File: src/rtl/sreg_piso_tx_pkg.sv
// Shared definitions for the sreg serial link: the transmitter state encoding
// and the default frame width agreed with the sreg_sipo receiver.
package sreg_piso_tx_pkg;

  localparam int SREG_WIDTH = 8;
  localparam int GAP_CNT_W  = 4;

  typedef enum logic [1:0] {
    ST_IDLE  = 2'd0,
    ST_SHIFT = 2'd1,
    ST_GAP   = 2'd2
  } piso_state_t;

endpackage

File: src/rtl/piso_hold_buf.sv
// One-word holding buffer with a valid/ready write port and a drain strobe.
// Ready is kept in its own flop so the upstream handshake sees a clean register.
module piso_hold_buf
  import sreg_piso_tx_pkg::*;
#(
  parameter int WIDTH = SREG_WIDTH
) (
  input  logic             clk,
  input  logic             rst_n,
  input  logic [WIDTH-1:0] wr_data,
  input  logic             wr_valid,
  output logic             wr_ready,
  input  logic             drain,
  output logic             full,
  output logic [WIDTH-1:0] data
);

  logic accept;

  assign accept = wr_valid && wr_ready;

  // A write on the same edge as a drain wins: the new word replaces the old one.
  always_ff @(posedge clk or negedge rst_n) begin
    if (!rst_n) begin
      full     <= 1'b0;
      wr_ready <= 1'b1;
      data     <= '0;
    end else begin
      if (accept) begin
        data     <= wr_data;
        full     <= 1'b1;
        wr_ready <= 1'b0;
      end else if (drain) begin
        full     <= 1'b0;
        wr_ready <= 1'b1;
      end
    end
  end

endmodule

File: src/rtl/sreg_piso_tx.sv
// Parallel-in/serial-out transmitter feeding sreg_sipo: one bit per clock on
// sout, followed by a one-cycle rd strobe after the last bit of every frame.
module sreg_piso_tx
  import sreg_piso_tx_pkg::*;
#(
  parameter int WIDTH     = SREG_WIDTH,
  parameter bit MSB_FIRST = 1'b1,
  parameter int GAP       = 0
) (
  input  logic             sys_clk,
  input  logic             sys_rst_n,
  input  logic [WIDTH-1:0] din,
  input  logic             din_valid,
  output logic             din_ready,
  output logic             sout,
  output logic             rd,
  output logic             busy
);

  localparam int CNT_W = $clog2(WIDTH);
  localparam logic [CNT_W-1:0]     CNT_LAST  = CNT_W'(WIDTH - 1);
  localparam logic [GAP_CNT_W-1:0] GCNT_LAST = GAP_CNT_W'((GAP > 0) ? GAP - 1 : 0);

  piso_state_t          state;
  logic [WIDTH-1:0]     shreg;
  logic [CNT_W-1:0]     cnt;
  logic [GAP_CNT_W-1:0] gcnt;
  logic                 buf_full;
  logic [WIDTH-1:0]     buf_data;
  logic                 frame_end;
  logic                 gap_end;
  logic                 load;

  function automatic logic head_bit(input logic [WIDTH-1:0] w);
    return MSB_FIRST ? w[WIDTH-1] : w[0];
  endfunction

  function automatic logic [WIDTH-1:0] shift_word(input logic [WIDTH-1:0] w);
    return MSB_FIRST ? {w[WIDTH-2:0], 1'b0} : {1'b0, w[WIDTH-1:1]};
  endfunction

  piso_hold_buf #(.WIDTH(WIDTH)) u_hold_buf (
    .clk      (sys_clk),
    .rst_n    (sys_rst_n),
    .wr_data  (din),
    .wr_valid (din_valid),
    .wr_ready (din_ready),
    .drain    (load),
    .full     (buf_full),
    .data     (buf_data)
  );

  assign frame_end = (state == ST_SHIFT) && (cnt == CNT_LAST);
  assign gap_end   = (state == ST_GAP) && (gcnt == GCNT_LAST);

  // The last gap cycle loads a waiting word directly, so exactly GAP idle
  // cycles separate back-to-back frames.
  assign load = buf_full && ((state == ST_IDLE) || (frame_end && (GAP == 0)) || gap_end);

  assign busy = (state != ST_IDLE) || buf_full;

  always_ff @(posedge sys_clk or negedge sys_rst_n) begin
    if (!sys_rst_n) begin
      state <= ST_IDLE;
      shreg <= '0;
      cnt   <= '0;
      gcnt  <= '0;
      sout  <= 1'b0;
      rd    <= 1'b0;
    end else begin
      rd <= frame_end;
      if (load) begin
        state <= ST_SHIFT;
        shreg <= buf_data;
        cnt   <= '0;
        sout  <= head_bit(buf_data);
      end else begin
        case (state)
          ST_IDLE: begin
            sout <= 1'b0;
          end
          ST_SHIFT: begin
            if (frame_end) begin
              sout <= 1'b0;
              cnt  <= '0;
              if (GAP > 0) begin
                state <= ST_GAP;
                gcnt  <= '0;
              end else begin
                state <= ST_IDLE;
              end
            end else begin
              shreg <= shift_word(shreg);
              sout  <= head_bit(shift_word(shreg));
              cnt   <= cnt + 1'b1;
            end
          end
          ST_GAP: begin
            sout <= 1'b0;
            if (gap_end) begin
              state <= ST_IDLE;
            end else begin
              gcnt <= gcnt + 1'b1;
            end
          end
          default: begin
            state <= ST_IDLE;
            sout  <= 1'b0;
          end
        endcase
      end
    end
  end

endmodule

File: config.mk
export PLATFORM = ihp-sg13g2
export DESIGN_NAME = sreg_piso_tx
export DESIGN_NICKNAME = d
export VERILOG_FILES = /design/src/rtl/sreg_piso_tx_pkg.sv /design/src/rtl/piso_hold_buf.sv /design/src/rtl/sreg_piso_tx.sv
export SDC_FILE = /design/constraint.sdc
export NUM_CORES = 1
export LEC_CHECK = 0
export BUFFER_PORTS_ARGS = -buffer_cell sg13g2_buf_2
export CAP_MARGIN = 20
export CELL_PAD_IN_SITES_DETAIL_PLACEMENT = 1
export CELL_PAD_IN_SITES_GLOBAL_PLACEMENT = 2
export CORE_MARGIN = 35
export CORE_UTILIZATION = 40
export CTS_CLUSTER_SIZE = 5
export DETAILED_ROUTE_END_ITERATION = 16
export GPL_ROUTABILITY_DRIVEN = 0
export MAX_ROUTING_LAYER = Metal4
export PLACE_DENSITY = 0.9
export SYNTH_ARGS = -nofsm -noshare
export SYNTH_HDL_FRONTEND = slang
export SYNTH_HIERARCHICAL = 1
export SYNTH_SLANG_ARGS = --single-unit
export TNS_END_PERCENT = 50
File: constraint.sdc
create_clock -name sys_clk -period 1.1 [get_ports sys_clk]
set_clock_uncertainty 0.2 [all_clocks]
set_input_delay 0.055 -clock sys_clk [delete_from_list [all_inputs] [get_ports sys_clk]]
set_output_delay 0.055 -clock sys_clk [all_outputs]
set_load 0.05 [all_outputs]
## Word level (Yosys, flattened, before mapping)

Index checks and enable logic that the tools add are counted.

- Bits in registers: 28
- Input bits: 11
- Output and inout bits: 4
- Logic and storage cells: 52

- Add/sub/neg operators: 2
- Eq/ne operators: 7
- Multiplexer cells: 17
- Bitwise operators: 2
- Reduce and logical (&&, ||, !) cells: 15

Operators with widths:

| kind | count |
|---|---|
| $mux 7 | 3 |
| $mux 3 | 3 |
| $mux 1 | 7 |
| $mux 2 | 3 |
| $ne 3x3->1 const B | 2 |
| $pmux 2 s3 | 1 |
| $reduce_and 3->1 | 2 |
| $reduce_bool 2->1 | 3 |
| $add 4x1->4 const B | 1 |
| $logic_and 1x1->1 | 4 |
| $logic_not 4->1 | 1 |
| $add 3x1->3 const B | 1 |
| $eq 3x3->1 const B | 1 |
| $logic_or 1x1->1 | 3 |
| $eq 2x1->1 const B | 1 |
| $eq 2x2->1 const B | 1 |
| $logic_not 2->1 | 1 |
| $ne 2x1->1 const B | 1 |
| $ne 2x2->1 const B | 1 |
| $not 1->1 | 2 |
| $reduce_and 2->1 | 1 |

## Longest topological paths before layout

Gate-level depths: netlist of run 1.

- Depth after elaboration: 7
- Gate-level depth with buffers: 4
- Depth with buffers taken out: 4

## Cells and area by module

The synthesis of run 1 kept the hierarchy.

Modules (own cells, without submodules):

| module | instances | cells an instance | area each (µm²) | seq. area each (µm²) |
|---|---|---|---|---|
| sreg_piso_tx | 1 | 49 | 1077.7 | 636.9 |
| piso_hold_buf | 1 | 24 | 702.2 | 489.9 |

## Least setup slack after synthesis of run 1

No wires, ideal clock.

- Kind: register to register
- Start: register cnt[0]
- End: register u_hold_buf.full
- Setup time: 122 ps
- Data arrival time: 639 ps
- Required time: 778 ps
- Slack: 139 ps
- Stages on the path, launching flop included: 5
- Buffers on the path: 0
- Period minus slack after synthesis: 961 ps
- Cells stage by stage: dfrbpq_1 -> nand3_1 -> nand2_2 -> and2_1 -> o21ai_1

- Cells in the longest elaborated chain, start to end: 6

RTL lines:

| item | line | text |
|---|---|---|
| from (decl) | sreg_piso_tx.sv:26 | `logic [CNT_W-1:0] cnt;` |
| from (signal assigned) | sreg_piso_tx.sv:95 | `cnt <= cnt + 1'b1;` |
| $eq 3x3->1 | sreg_piso_tx.sv:53 | `assign frame_end = (state == ST_SHIFT) && (cnt == CNT_LAST);` |
| $logic_and 1x1->1 | sreg_piso_tx.sv:53 |  |
| $logic_or 1x1->1 (2 in a row) | sreg_piso_tx.sv:58 | `assign load = buf_full && ((state == ST_IDLE) \|\| (frame_end && (GAP == 0)) \|\| gap_end);` |
| $logic_and 1x1->1 | sreg_piso_tx.sv:58 |  |
| named net load | sreg_piso_tx.sv:32 | `logic load;` |
| $reduce_bool 2->1 (no source line) | n/a |  |
| to (signal assigned) | piso_hold_buf.sv:25 | `full <= 1'b0;` |
| to (signal assigned) | piso_hold_buf.sv:31 | `full <= 1'b1;` |
| to (signal assigned) | piso_hold_buf.sv:34 | `full <= 1'b0;` |
| to (decl) | piso_hold_buf.sv:14 | `output logic full,` |

The timed path passes the listed nets, and every way through them passes these cells.
A chain may end at the register's enable or synchronous reset.

## Worst setup path in the final report of run 1

- Start: register u_hold_buf.full
- End: register shreg[0]

- Cells in the longest elaborated chain, start to end: 3
- Elaborated cells between the ends (all ways): 5
- Classes of those cells: eq/ne (1); mux (1); reduce/logical (3)

RTL lines:

| item | line | text |
|---|---|---|
| $logic_and 1x1->1 * | sreg_piso_tx.sv:58 |  |
| $ne 2x1->1 (no source line) or $reduce_bool 2->1 (tied branches) | n/a |  |
| $reduce_and 2->1 (no source line) | n/a |  |
| to (signal assigned) | sreg_piso_tx.sv:74 | `shreg <= buf_data;` |
| to (signal assigned) | sreg_piso_tx.sv:93 | `shreg <= shift_word(shreg);` |
| to (decl) | sreg_piso_tx.sv:25 | `logic [WIDTH-1:0] shreg;` |

Mark *: on every way between the ends. The rest lies on a longest branch, timed or not.

==> flow_summary.yaml, run 1 <==
synthesis:
  syn_nets: 84
  ys_warn_count: 4
  ys_seq_area_share_pct: 63.31
  yosysMostFrequentCell: "dfrbpq_1"
  synth.top_cell.area_share_pct: 63.31
  synth_top_area_cell: "dfrbpq_1"
  synth_commonest_cells: "dfrbpq_1, mux2_1, inv_1"
  synthCells: 73
  synth_area_leaders: "dfrbpq_1, mux2_1, o21ai_1, inv_1, buf_8"
  synth.ff_latch_count: 23
  synth_area_um2: 1780
  synth_cell_type_count: 18
  syn_area_per_cell_um2: 24.38
  ys.flop_type: "dfrbpq_1"
sta:
  worst_slew_pin_slew_ps: 224.0
  maxSlewViolCount: 0
  post-route-period-util_pct: 94.73
  drv_fanout: 0
  period_needed_ps: 1042
  max_slew_margin_pct: 91.07
  finalSetupViolations: 0
  final-hold-violation-count: 0
  fin_setup_tns_ps: 0
  max_freq_mhz: 959.6
  rsz0062_at_grt: "false"
global_route:
  antenna_found_initial: 0
  overflow: 0
  grt_first_pass_wirelength_mm: 4.615
  grtUsageTotal_pct: 3.193
  grt_pass1_vias: 704
  grt_max_degree: 9
layout:
  drive_gt1_share_pct: 21.93
  antenna_cells: 0
  fin_util_pct: 54.94
  nets: 126
  area_growth_pct: 23.65
route:
  wl_metal2_mm: 1.705
  drt_wl_total_mm: 2.990
  num_vias: 644
  wl_metal4_um: 14
  first_pass_iters: 3
  drc: 0
  wl_per_cell_um: 26.23
  wl_metal3_mm: 1.270
  viasPerCell: 5.649
  highest_layer: "Metal4"
  ant_nets: 0
  first_iter_violations: 14
floorplanning:
  fp.dieH_um: 136.7
  die_area_um2: 18690
  ios: 15
  taps: 0
  die_w_um: 136.7
  start_util_pct: 44.43
  num_rows: 16
  core_area_um2: 4006
cts:
  cts_tree: "built"
  max-clock-path-buffers: 2
  clk_latency_ps: 200
  cts_buffers: 5
  ctsHtreeMaxLevel: 2
  cts_sinks: 23
  clk_pin_slew_ps: 70
  cts-root-buf: "buf_2"
worst_setup_path:
  crit_path_end_kind: "flop"
  reg2reg_depth: 4
  slowest_stage: "dfrbpq_1"
  worstPathCellList: "buf_2 -> buf_1 -> nand2_1 -> a22oi_1"
  critPathArrivalTime_ps: 910
  cp_slowest_stage_delay_ps: 260
  startpoint_type: "flop"
  cp.required_ps: 960
  critPathKind: "reg -> reg"
  worst-path-max-fanout: 7
worst_hold_path:
  hold_path.class: "reg -> reg"
  worstHoldPathCells: 1
power_and_ir_drop:
  peakVddDrop_uv: 9534
  p_total_uw: 2868
  p_leak_uw: 0.1181
  p_per_area_nw_per_um2: 1303
run:
  drv_cap: 0
placed_design:
  dp_hpwl_mm: 2.297
  portBuffers: 14
run_status:
  status: "finished, final reports clean"
flip-flops by register name (all words and copies together), names as in the netlist:
register / flops
sout: 1
shreg: 7
u_hold_buf/data: 8
u_hold_buf/full: 1
rd: 1
state: 1
cnt: 3
u_hold_buf/wr_ready: 1
cells in the final DEF, fill, tap and decap left out, types with 2 or more instances in the layout:
master         netlist  layout
buf_2                0      21
buf_1                0      10
nand2_1              3       3
a22oi_1              2       2
inv_1                6       7
and2_1               2       2
dlygate4sd3_1        0      10
o21ai_1              4       4
nand2b_1             2       2
mux2_1              21      21
dfrbpq_1            23      23
cell families (layout without fill, tap and decap cells):
| kind of cell | count (synthesis) | count (layout) | synth area share [%] |
|---|---|---|---|
| simple gates | 13 | 13 | 6.728 |
| flops | 23 | 23 | 63.31 |
| buf+inv | 8 | 49 | 3.976 |
| xor+xnor | 1 | 1 | 0.8155 |
| compound gates | 7 | 7 | 3.768 |
| mux | 21 | 21 | 21.41 |
metrics by stage:
stage	hold WS, ps	area (um2)	setup WS [ps]	instances
final	127.4	2201	57.93	114
after detailed placement	50.36	1960	84.32	95
after floorplan	-47.99	1780	139.2	73
after CTS	132.6	2177	7.987	111
after global routing	140.2	2201	6.680	114
after global placement	46.36	1960	88.46	95
metal layers:
metal | global-route usage (%) | vias to the layer above
Metal1 | - | 352
Metal2 | 5.833 | 290
Metal3 | 3.630 | 2
Metal4 | 0 | 0
Metal5 | - | -
path summary, 6_finish.rpt:
check,slack (ps),to,startpoint
max,60,shreg[0]$_DFFE_PN0P_,u_hold_buf/full$_DFFE_PN0P_
min,130,shreg[2]$_DFFE_PN0P_,shreg[1]$_DFFE_PN0P_
max reg2reg,60,shreg[0]$_DFFE_PN0P_,u_hold_buf/full$_DFFE_PN0P_
min reg2reg,130,shreg[2]$_DFFE_PN0P_,shreg[1]$_DFFE_PN0P_
max in group asynchronous,140,cnt[0]$_DFFE_PN0P_,sys_rst_n
min in group asynchronous,260,shreg[3]$_DFFE_PN0P_,sys_rst_n
power breakdown:
group	internal (uW)	switching, uW
clock	93.6	166
combinational	500	367
sequential	1620	119
total	2220	652
cell type report:
class / instances / area (um2)
Fill cell: 247 / 1805
Timing Repair Buffer: 37 / 404.6
Sequential cell: 23 / 1127
Clock inverter: 1 / 5.443
Inverter: 6 / 32.66
Clock buffer: 5 / 45.36
Multi-Input combinational cell: 42 / 586.1
critical path: cells and delay by family (launching register included):
family / cells / cell delay, ps
AO/OA/AOI/OAI: 1 / 100
buffers and inverters: 2 / 280
AND/OR/NAND/NOR: 1 / 70
flip-flops: 1 / 260
repair_timing:
item / in CTS / in global routing
hold buffers: 10 / 0
pin swaps: 0 / 1
endpoints found under the setup margin: 1 / 1
setup buffers: 0 / 3
resized for setup: 1 / 1
endpoints found under the hold margin: 13 / 0
No activity file was read; power rests on OpenSTA's default activity.
==> inputs of run 2 (changes only) <==
--- a/config.mk
+++ b/config.mk
@@ -18,6 +18,5 @@
 export PLACE_DENSITY = 0.9
 export SYNTH_ARGS = -nofsm -noshare
 export SYNTH_HDL_FRONTEND = slang
-export SYNTH_HIERARCHICAL = 1
 export SYNTH_SLANG_ARGS = --single-unit
 export TNS_END_PERCENT = 50
==> flow_summary.yaml, run 2 <==
synthesis:
  synth.top_cell.area_share_pct: 63.11
  yosysMostFrequentCell: "dfrbpq_1"
  synth_cell_type_count: 15
  ys_warn_count: 1
  synth.ff_latch_count: 23
  synth_commonest_cells: "dfrbpq_1, mux2_1, inv_1"
  ys_seq_area_share_pct: 63.11
  synth_top_area_cell: "dfrbpq_1"
  syn_nets: 86
  syn_area_per_cell_um2: 23.80
  ys.flop_type: "dfrbpq_1"
  synthCells: 75
  synth_area_um2: 1785
  synth_area_leaders: "dfrbpq_1, mux2_1, nand2_1, inv_1, a22oi_1"
sta:
  hold_ws_ps: 111.0
  rsz0062_at_grt: "false"
  max_slew_margin_pct: 92.09
  finalSetupViolations: 0
  drv_fanout: 0
  maxSlewViolCount: 0
  fin_setup_tns_ps: 0
  max_freq_mhz: 958.6
  post-route-period-util_pct: 94.83
  worst_slew_pin_slew_ps: 198.4
  final-hold-violation-count: 0
  period_needed_ps: 1043
worst_setup_path:
  crit_buf_inv: 3
  crit_path_end_kind: "flop"
  worstPathCellList: "dlygate4sd3_1 -> buf_2 -> nor2b_1 -> buf_2 -> mux2_1"
  rr_startpoint: "cnt[1]$_DFFE_PN0P_"
  cpLargestDelayFamily: "buffers and inverters"
  r2r-end: "u_hold_buf.wr_ready$_DFFE_PN1P_"
  cp_slowest_stage_delay_ps: 340
  worst-path-max-fanout: 6
  crit_path_end: "u_hold_buf.data[5]$_DFFE_PN0P_"
  rrSetupSlack_ps: 90
  cp.required_ps: 980
  reg2reg_depth: 4
  startpoint_type: "input port"
  path_common_cell: "buf_2"
  worst-path-stages: 5
  cp-startpoint: "din_valid"
  slowest_stage: "dlygate4sd3_1"
  critPathKind: "in -> reg"
  critPathArrivalTime_ps: 930
layout:
  reg.largest.list: "u_hold_buf.data: 8 flops, shreg: 7 flops, cnt: 3 flops"
  drive_gt1_share_pct: 23.01
  layout_common_cells: "mux2_1, buf_2, dfrbpq_1, dlygate4sd3_1"
  regMostFlops: "u_hold_buf.data"
  nets: 125
  antenna_cells: 0
  largest_reg_flops: 8
  area_growth_pct: 21.95
  fin_area_um2: 2177
placed_design:
  place_area_um2: 1936
  dp_hpwl_mm: 2.293
  portBuffers: 14
power_and_ir_drop:
  peakVddDrop_uv: 9229
  p_leak_uw: 0.1216
  p_per_area_nw_per_um2: 1279
floorplanning:
  ios: 15
  core_area_um2: 4035
  die_w_um: 136.8
  taps: 0
  die_area_um2: 18720
  fp.dieH_um: 136.8
  num_rows: 16
  start_util_pct: 44.24
global_route:
  grt_max_degree: 9
  overflow: 0
  grt_first_pass_wirelength_mm: 4.816
  antenna_found_initial: 0
  grt_pass1_vias: 727
  grtUsageTotal_pct: 3.217
cts:
  ctsHtreeMaxLevel: 2
  cts-root-buf: "buf_2"
  clk_pin_slew_ps: 60
  cts_sinks: 23
  max-clock-path-buffers: 2
  cts_tree: "built"
  cts_buffers: 5
  clk_latency_ps: 200
route:
  wl_metal2_mm: 1.781
  num_vias: 619
  highest_layer: "Metal4"
  drt_wl_total_mm: 3.097
  wl_metal3_mm: 1.307
  first_pass_iters: 2
  wl_metal4_um: 7
  ant_nets: 0
  first_iter_violations: 37
  wl_per_cell_um: 27.41
  drc: 0
  viasPerCell: 5.478
run_status:
  status: "finished, final reports clean"
worst_hold_path:
  hold_path.class: "reg -> reg"
run:
  drv_cap: 0
[run 2: cell count changes in the layout (fill, tap and decap cells not counted), sizes merged, moves of 2 or more]
cell | previous run | this run
buf | 32 | 30
nand2 | 4 | 7
nand2b | 3 | 0
nor2 | 1 | 3
[run 2: cell type report]
type                            instances  area (um2)
Clock buffer                            5       45.36
Clock inverter                          1       5.443
Fill cell                             243        1858
Inverter                                7       38.10
Multi-Input combinational cell         42       577.0
Sequential cell                        23        1130
Timing Repair Buffer                   35       381.0
[run 2: worst min-delay path by stage]
stage	startpoint	endpoint	cells after the start
finish	shreg[0]$_DFFE_PN0P_	shreg[0]$_DFFE_PN0P_	2
global route	shreg[0]$_DFFE_PN0P_	shreg[0]$_DFFE_PN0P_	2
CTS	shreg[0]$_DFFE_PN0P_	shreg[0]$_DFFE_PN0P_	2
detailed placement	din[2]	u_hold_buf.data[2]$_DFFE_PN0P_	2
global placement	din_valid	u_hold_buf.wr_ready$_DFFE_PN1P_	3
floorplan	sys_rst_n	cnt[0]$_DFFE_PN0P_	0
[run 2: repair_timing]
action                                  CTS  global route
hold endpoints to repair                 14             0
cloned                                    0             0
resized for setup                         2             2
endpoints found under the setup margin    1             2
hold buffers                             10             0
setup buffers                             0             2
pin swaps                                 0             0
[run 2: per-stage QoR]
stage | setup WS (ps) | instances | power (uW) | utilization, %
final | 56.83 | 113 | 2784 | 53.96
after global routing | 11.51 | 113 | 2927 | 53.96
after CTS | 7.282 | 111 | 2789 | 53.42
after detailed placement | 90.22 | 95 | 2504 | 47.98
after global placement | 125.7 | 95 | 2471 | 47.98
after floorplan | 144.1 | 75 | 2341 | -
[run 2: worst reg2reg max path: cells and delay by family (launching register included)]
family | cells | stage delay (ps)
buf+inv | 1 | 130
compound gates | 1 | 60
flops | 1 | 230
simple gates | 2 | 280
[run 2: kinds of logic (layout without fill, tap and decap cells)]
group,after synthesis,in the layout,share of synthesized area (%)
buffers and inverters,10,48,4.777
AND/OR/NAND/NOR,13,13,5.793
flip-flops,23,23,63.11
AO/OA/AOI/OAI,6,6,3.348
multiplexers,21,21,21.34
XOR/XNOR,2,2,1.626
[run 2: power breakdown]
part | switching, uW | internal, uW
logic | 355 | 428
registers | 145 | 1600
clock network | 162 | 93.5
[run 2: metal layers]
metal,global-route usage [%],vias to the layer above
Metal2,5.545,269
Metal3,3.922,2
Metal4,0,0
Metal5,-,-
Metal1,-,348
==> inputs of run 3 (changes only) <==
--- a/config.mk
+++ b/config.mk
@@ -10,12 +10,13 @@
 export CELL_PAD_IN_SITES_DETAIL_PLACEMENT = 1
 export CELL_PAD_IN_SITES_GLOBAL_PLACEMENT = 2
 export CORE_MARGIN = 35
-export CORE_UTILIZATION = 40
+export CORE_UTILIZATION = 41
+export CTS_BUF_LIST = sg13g2_buf_4
 export CTS_CLUSTER_SIZE = 5
 export DETAILED_ROUTE_END_ITERATION = 16
 export GPL_ROUTABILITY_DRIVEN = 0
 export MAX_ROUTING_LAYER = Metal4
-export PLACE_DENSITY = 0.9
+export PLACE_DENSITY = 0.92
 export SYNTH_ARGS = -nofsm -noshare
 export SYNTH_HDL_FRONTEND = slang
 export SYNTH_SLANG_ARGS = --single-unit
==> flow_summary.yaml, run 3 (synthesized netlist as in run 2, its figures left out) <==
cts:
  cts_buffers: 5
  max-clock-path-buffers: 2
  cts_sinks: 23
  cts-root-buf: "buf_4"
  ctsHtreeMaxLevel: 2
  cts_setup_buffers: 0
  cts_tree: "built"
  clk_pin_slew_ps: 40
  clk_latency_ps: 190
layout:
  drive_gt1_share_pct: 21.82
  reg.largest.list: "u_hold_buf.data: 8 flops, shreg: 7 flops, cnt: 3 flops"
  layout_common_cells: "dfrbpq_1, mux2_1, buf_2, dlygate4sd3_1, inv_1"
  nets: 122
  area_growth_pct: 22.46
  layout_commonest_cell: "dfrbpq_1"
  largest_reg_flops: 8
  regMostFlops: "u_hold_buf.data"
  antenna_cells: 0
  fill_cells: 249
worst_hold_path:
  min_to: "shreg[0]$_DFFE_PN0P_"
  worstHoldPathCells: 2
  hold_path.class: "reg -> reg"
  hold_start: "shreg[0]$_DFFE_PN0P_"
worst_setup_path:
  crit_buf_inv: 3
  rrSetupSlack_ps: 100
  worst-path-max-fanout: 4
  slowest_stage: "dlygate4sd3_1"
  worstPathCellList: "dlygate4sd3_1 -> buf_2 -> nor2b_1 -> buf_1 -> mux2_1"
  startpoint_type: "input port"
  cpLargestDelayFamily: "buffers and inverters"
  cp.required_ps: 970
  crit_path_end_kind: "flop"
  r2r-end: "u_hold_buf.wr_ready$_DFFE_PN1P_"
  worst-path-stages: 5
  reg2reg_depth: 4
  rr_startpoint: "cnt[0]$_DFFE_PN0P_"
  critPathKind: "in -> reg"
  critPathArrivalTime_ps: 920
  cp_slowest_stage_delay_ps: 340
power_and_ir_drop:
  power_frac_comb_pct: 27.1
  switching_share_pct: 23.26
  clockPowerShare_pct: 12.0
  p_per_area_nw_per_um2: 1307
  pwr-share-seq_pct: 61.0
  p_leak_uw: 0.1155
  switching_power_uw: 664.7
  internal-power_uw: 2193
  peakVddDrop_uv: 3831
sta:
  final-hold-violation-count: 0
  rsz0062_at_grt: "false"
  period_needed_ps: 1048
  finalSetupViolations: 0
  fin_setup_tns_ps: 0
  worst_slew_pin_slew_ps: 160.9
  drv_fanout: 0
  max_slew_margin_pct: 93.58
  max_freq_mhz: 954.7
  post-route-period-util_pct: 95.23
  maxSlewViolCount: 0
  final.setup.worst_slack_ps: 52.50
route:
  num_vias: 604
  viasPerCell: 5.491
  drc: 0
  wl_per_cell_um: 27.50
  ant_nets: 0
  first_iter_violations: 19
  first_pass_iters: 4
  drt_wl_total_mm: 3.025
placed_design:
  dp_hpwl_mm: 2.304
  dp_slack_ps: 93.49
  portBuffers: 14
floorplanning:
  start_util_pct: 44.89
  die_w_um: 136.0
  fp.dieH_um: 136.0
  ios: 15
  die_area_um2: 18490
  core_area_um2: 3977
  taps: 0
  num_rows: 16
run:
  drv_cap: 0
global_route:
  grtUsageTotal_pct: 3.354
  overflow: 0
  grt_max_degree: 9
  grt_pass1_vias: 711
  grt_first_pass_wirelength_mm: 4.716
  antenna_found_initial: 0
run_status:
  status: "finished, final reports clean"
## run 3: timing repair
| item | in CTS | in global routing |
|---|---|---|
| resized for setup | 0 | 1 |
| hold buffers | 10 | 0 |
| setup endpoints to repair | 0 | 2 |
| endpoints found under the hold margin | 13 | 0 |
## run 3: worst min-delay path, stage by stage, from the launching register on
cell	delay (ps)
dfrbpq_1	180
nand2_1	40
a22oi_1	40
## run 3: how the worst max path moves through the flow
stage,start,to
6_report,din_valid,u_hold_buf.data[7]$_DFFE_PN0P_
5_1_grt,din_valid,u_hold_buf.data[0]$_DFFE_PN0P_
4_1_cts,din_valid,u_hold_buf.data[5]$_DFFE_PN0P_
3_5_place_dp,cnt[0]$_DFFE_PN0P_,u_hold_buf.wr_ready$_DFFE_PN1P_
3_3_place_gp,cnt[0]$_DFFE_PN0P_,u_hold_buf.wr_ready$_DFFE_PN1P_
2_1_floorplan,cnt[0]$_DFFE_PN0P_,shreg[1]$_DFFE_PN0P_
## run 3: routing by layer
layer   global-route usage, %  wire (um)
Metal2                  6.303       1814
Metal3                  3.674       1197
Metal5                      -          0
Metal4                      0         14
## run 3: metrics by stage
step                cells  hold WS, ps  cell area, um2  power (uW)  utilization (%)
floorplan              75       -47.99            1785        2341                -
global placement       94        41.63            1943        2476            48.86
detailed placement     94        47.95            1943        2522            48.86
CTS                   110        107.6            2185        2886            54.93
global route          110        124.5            2186        3000            54.97
finish                110        100.5            2186        2858            54.97
## run 3: cell type report
type | count | area (um2) | area share, %
flip-flops and latches | 23 | 1127 | 51.54
multi-input cells | 42 | 573.4 | 26.22
repair buffers | 32 | 370.1 | 16.93
clock buffers | 5 | 72.58 | 3.320
inverters | 7 | 38.10 | 1.743
clock inverters | 1 | 5.443 | 0.2490
## run 3: power groups by stage
stage	Sequential, uW	Clock (uW)	Combinational [uW]
after floorplan	1740	0	599
after global placement	1750	0	723
after detailed placement	1760	0	758
after CTS	1750	350	787
after global routing	1770	384	841
final	1740	342	774
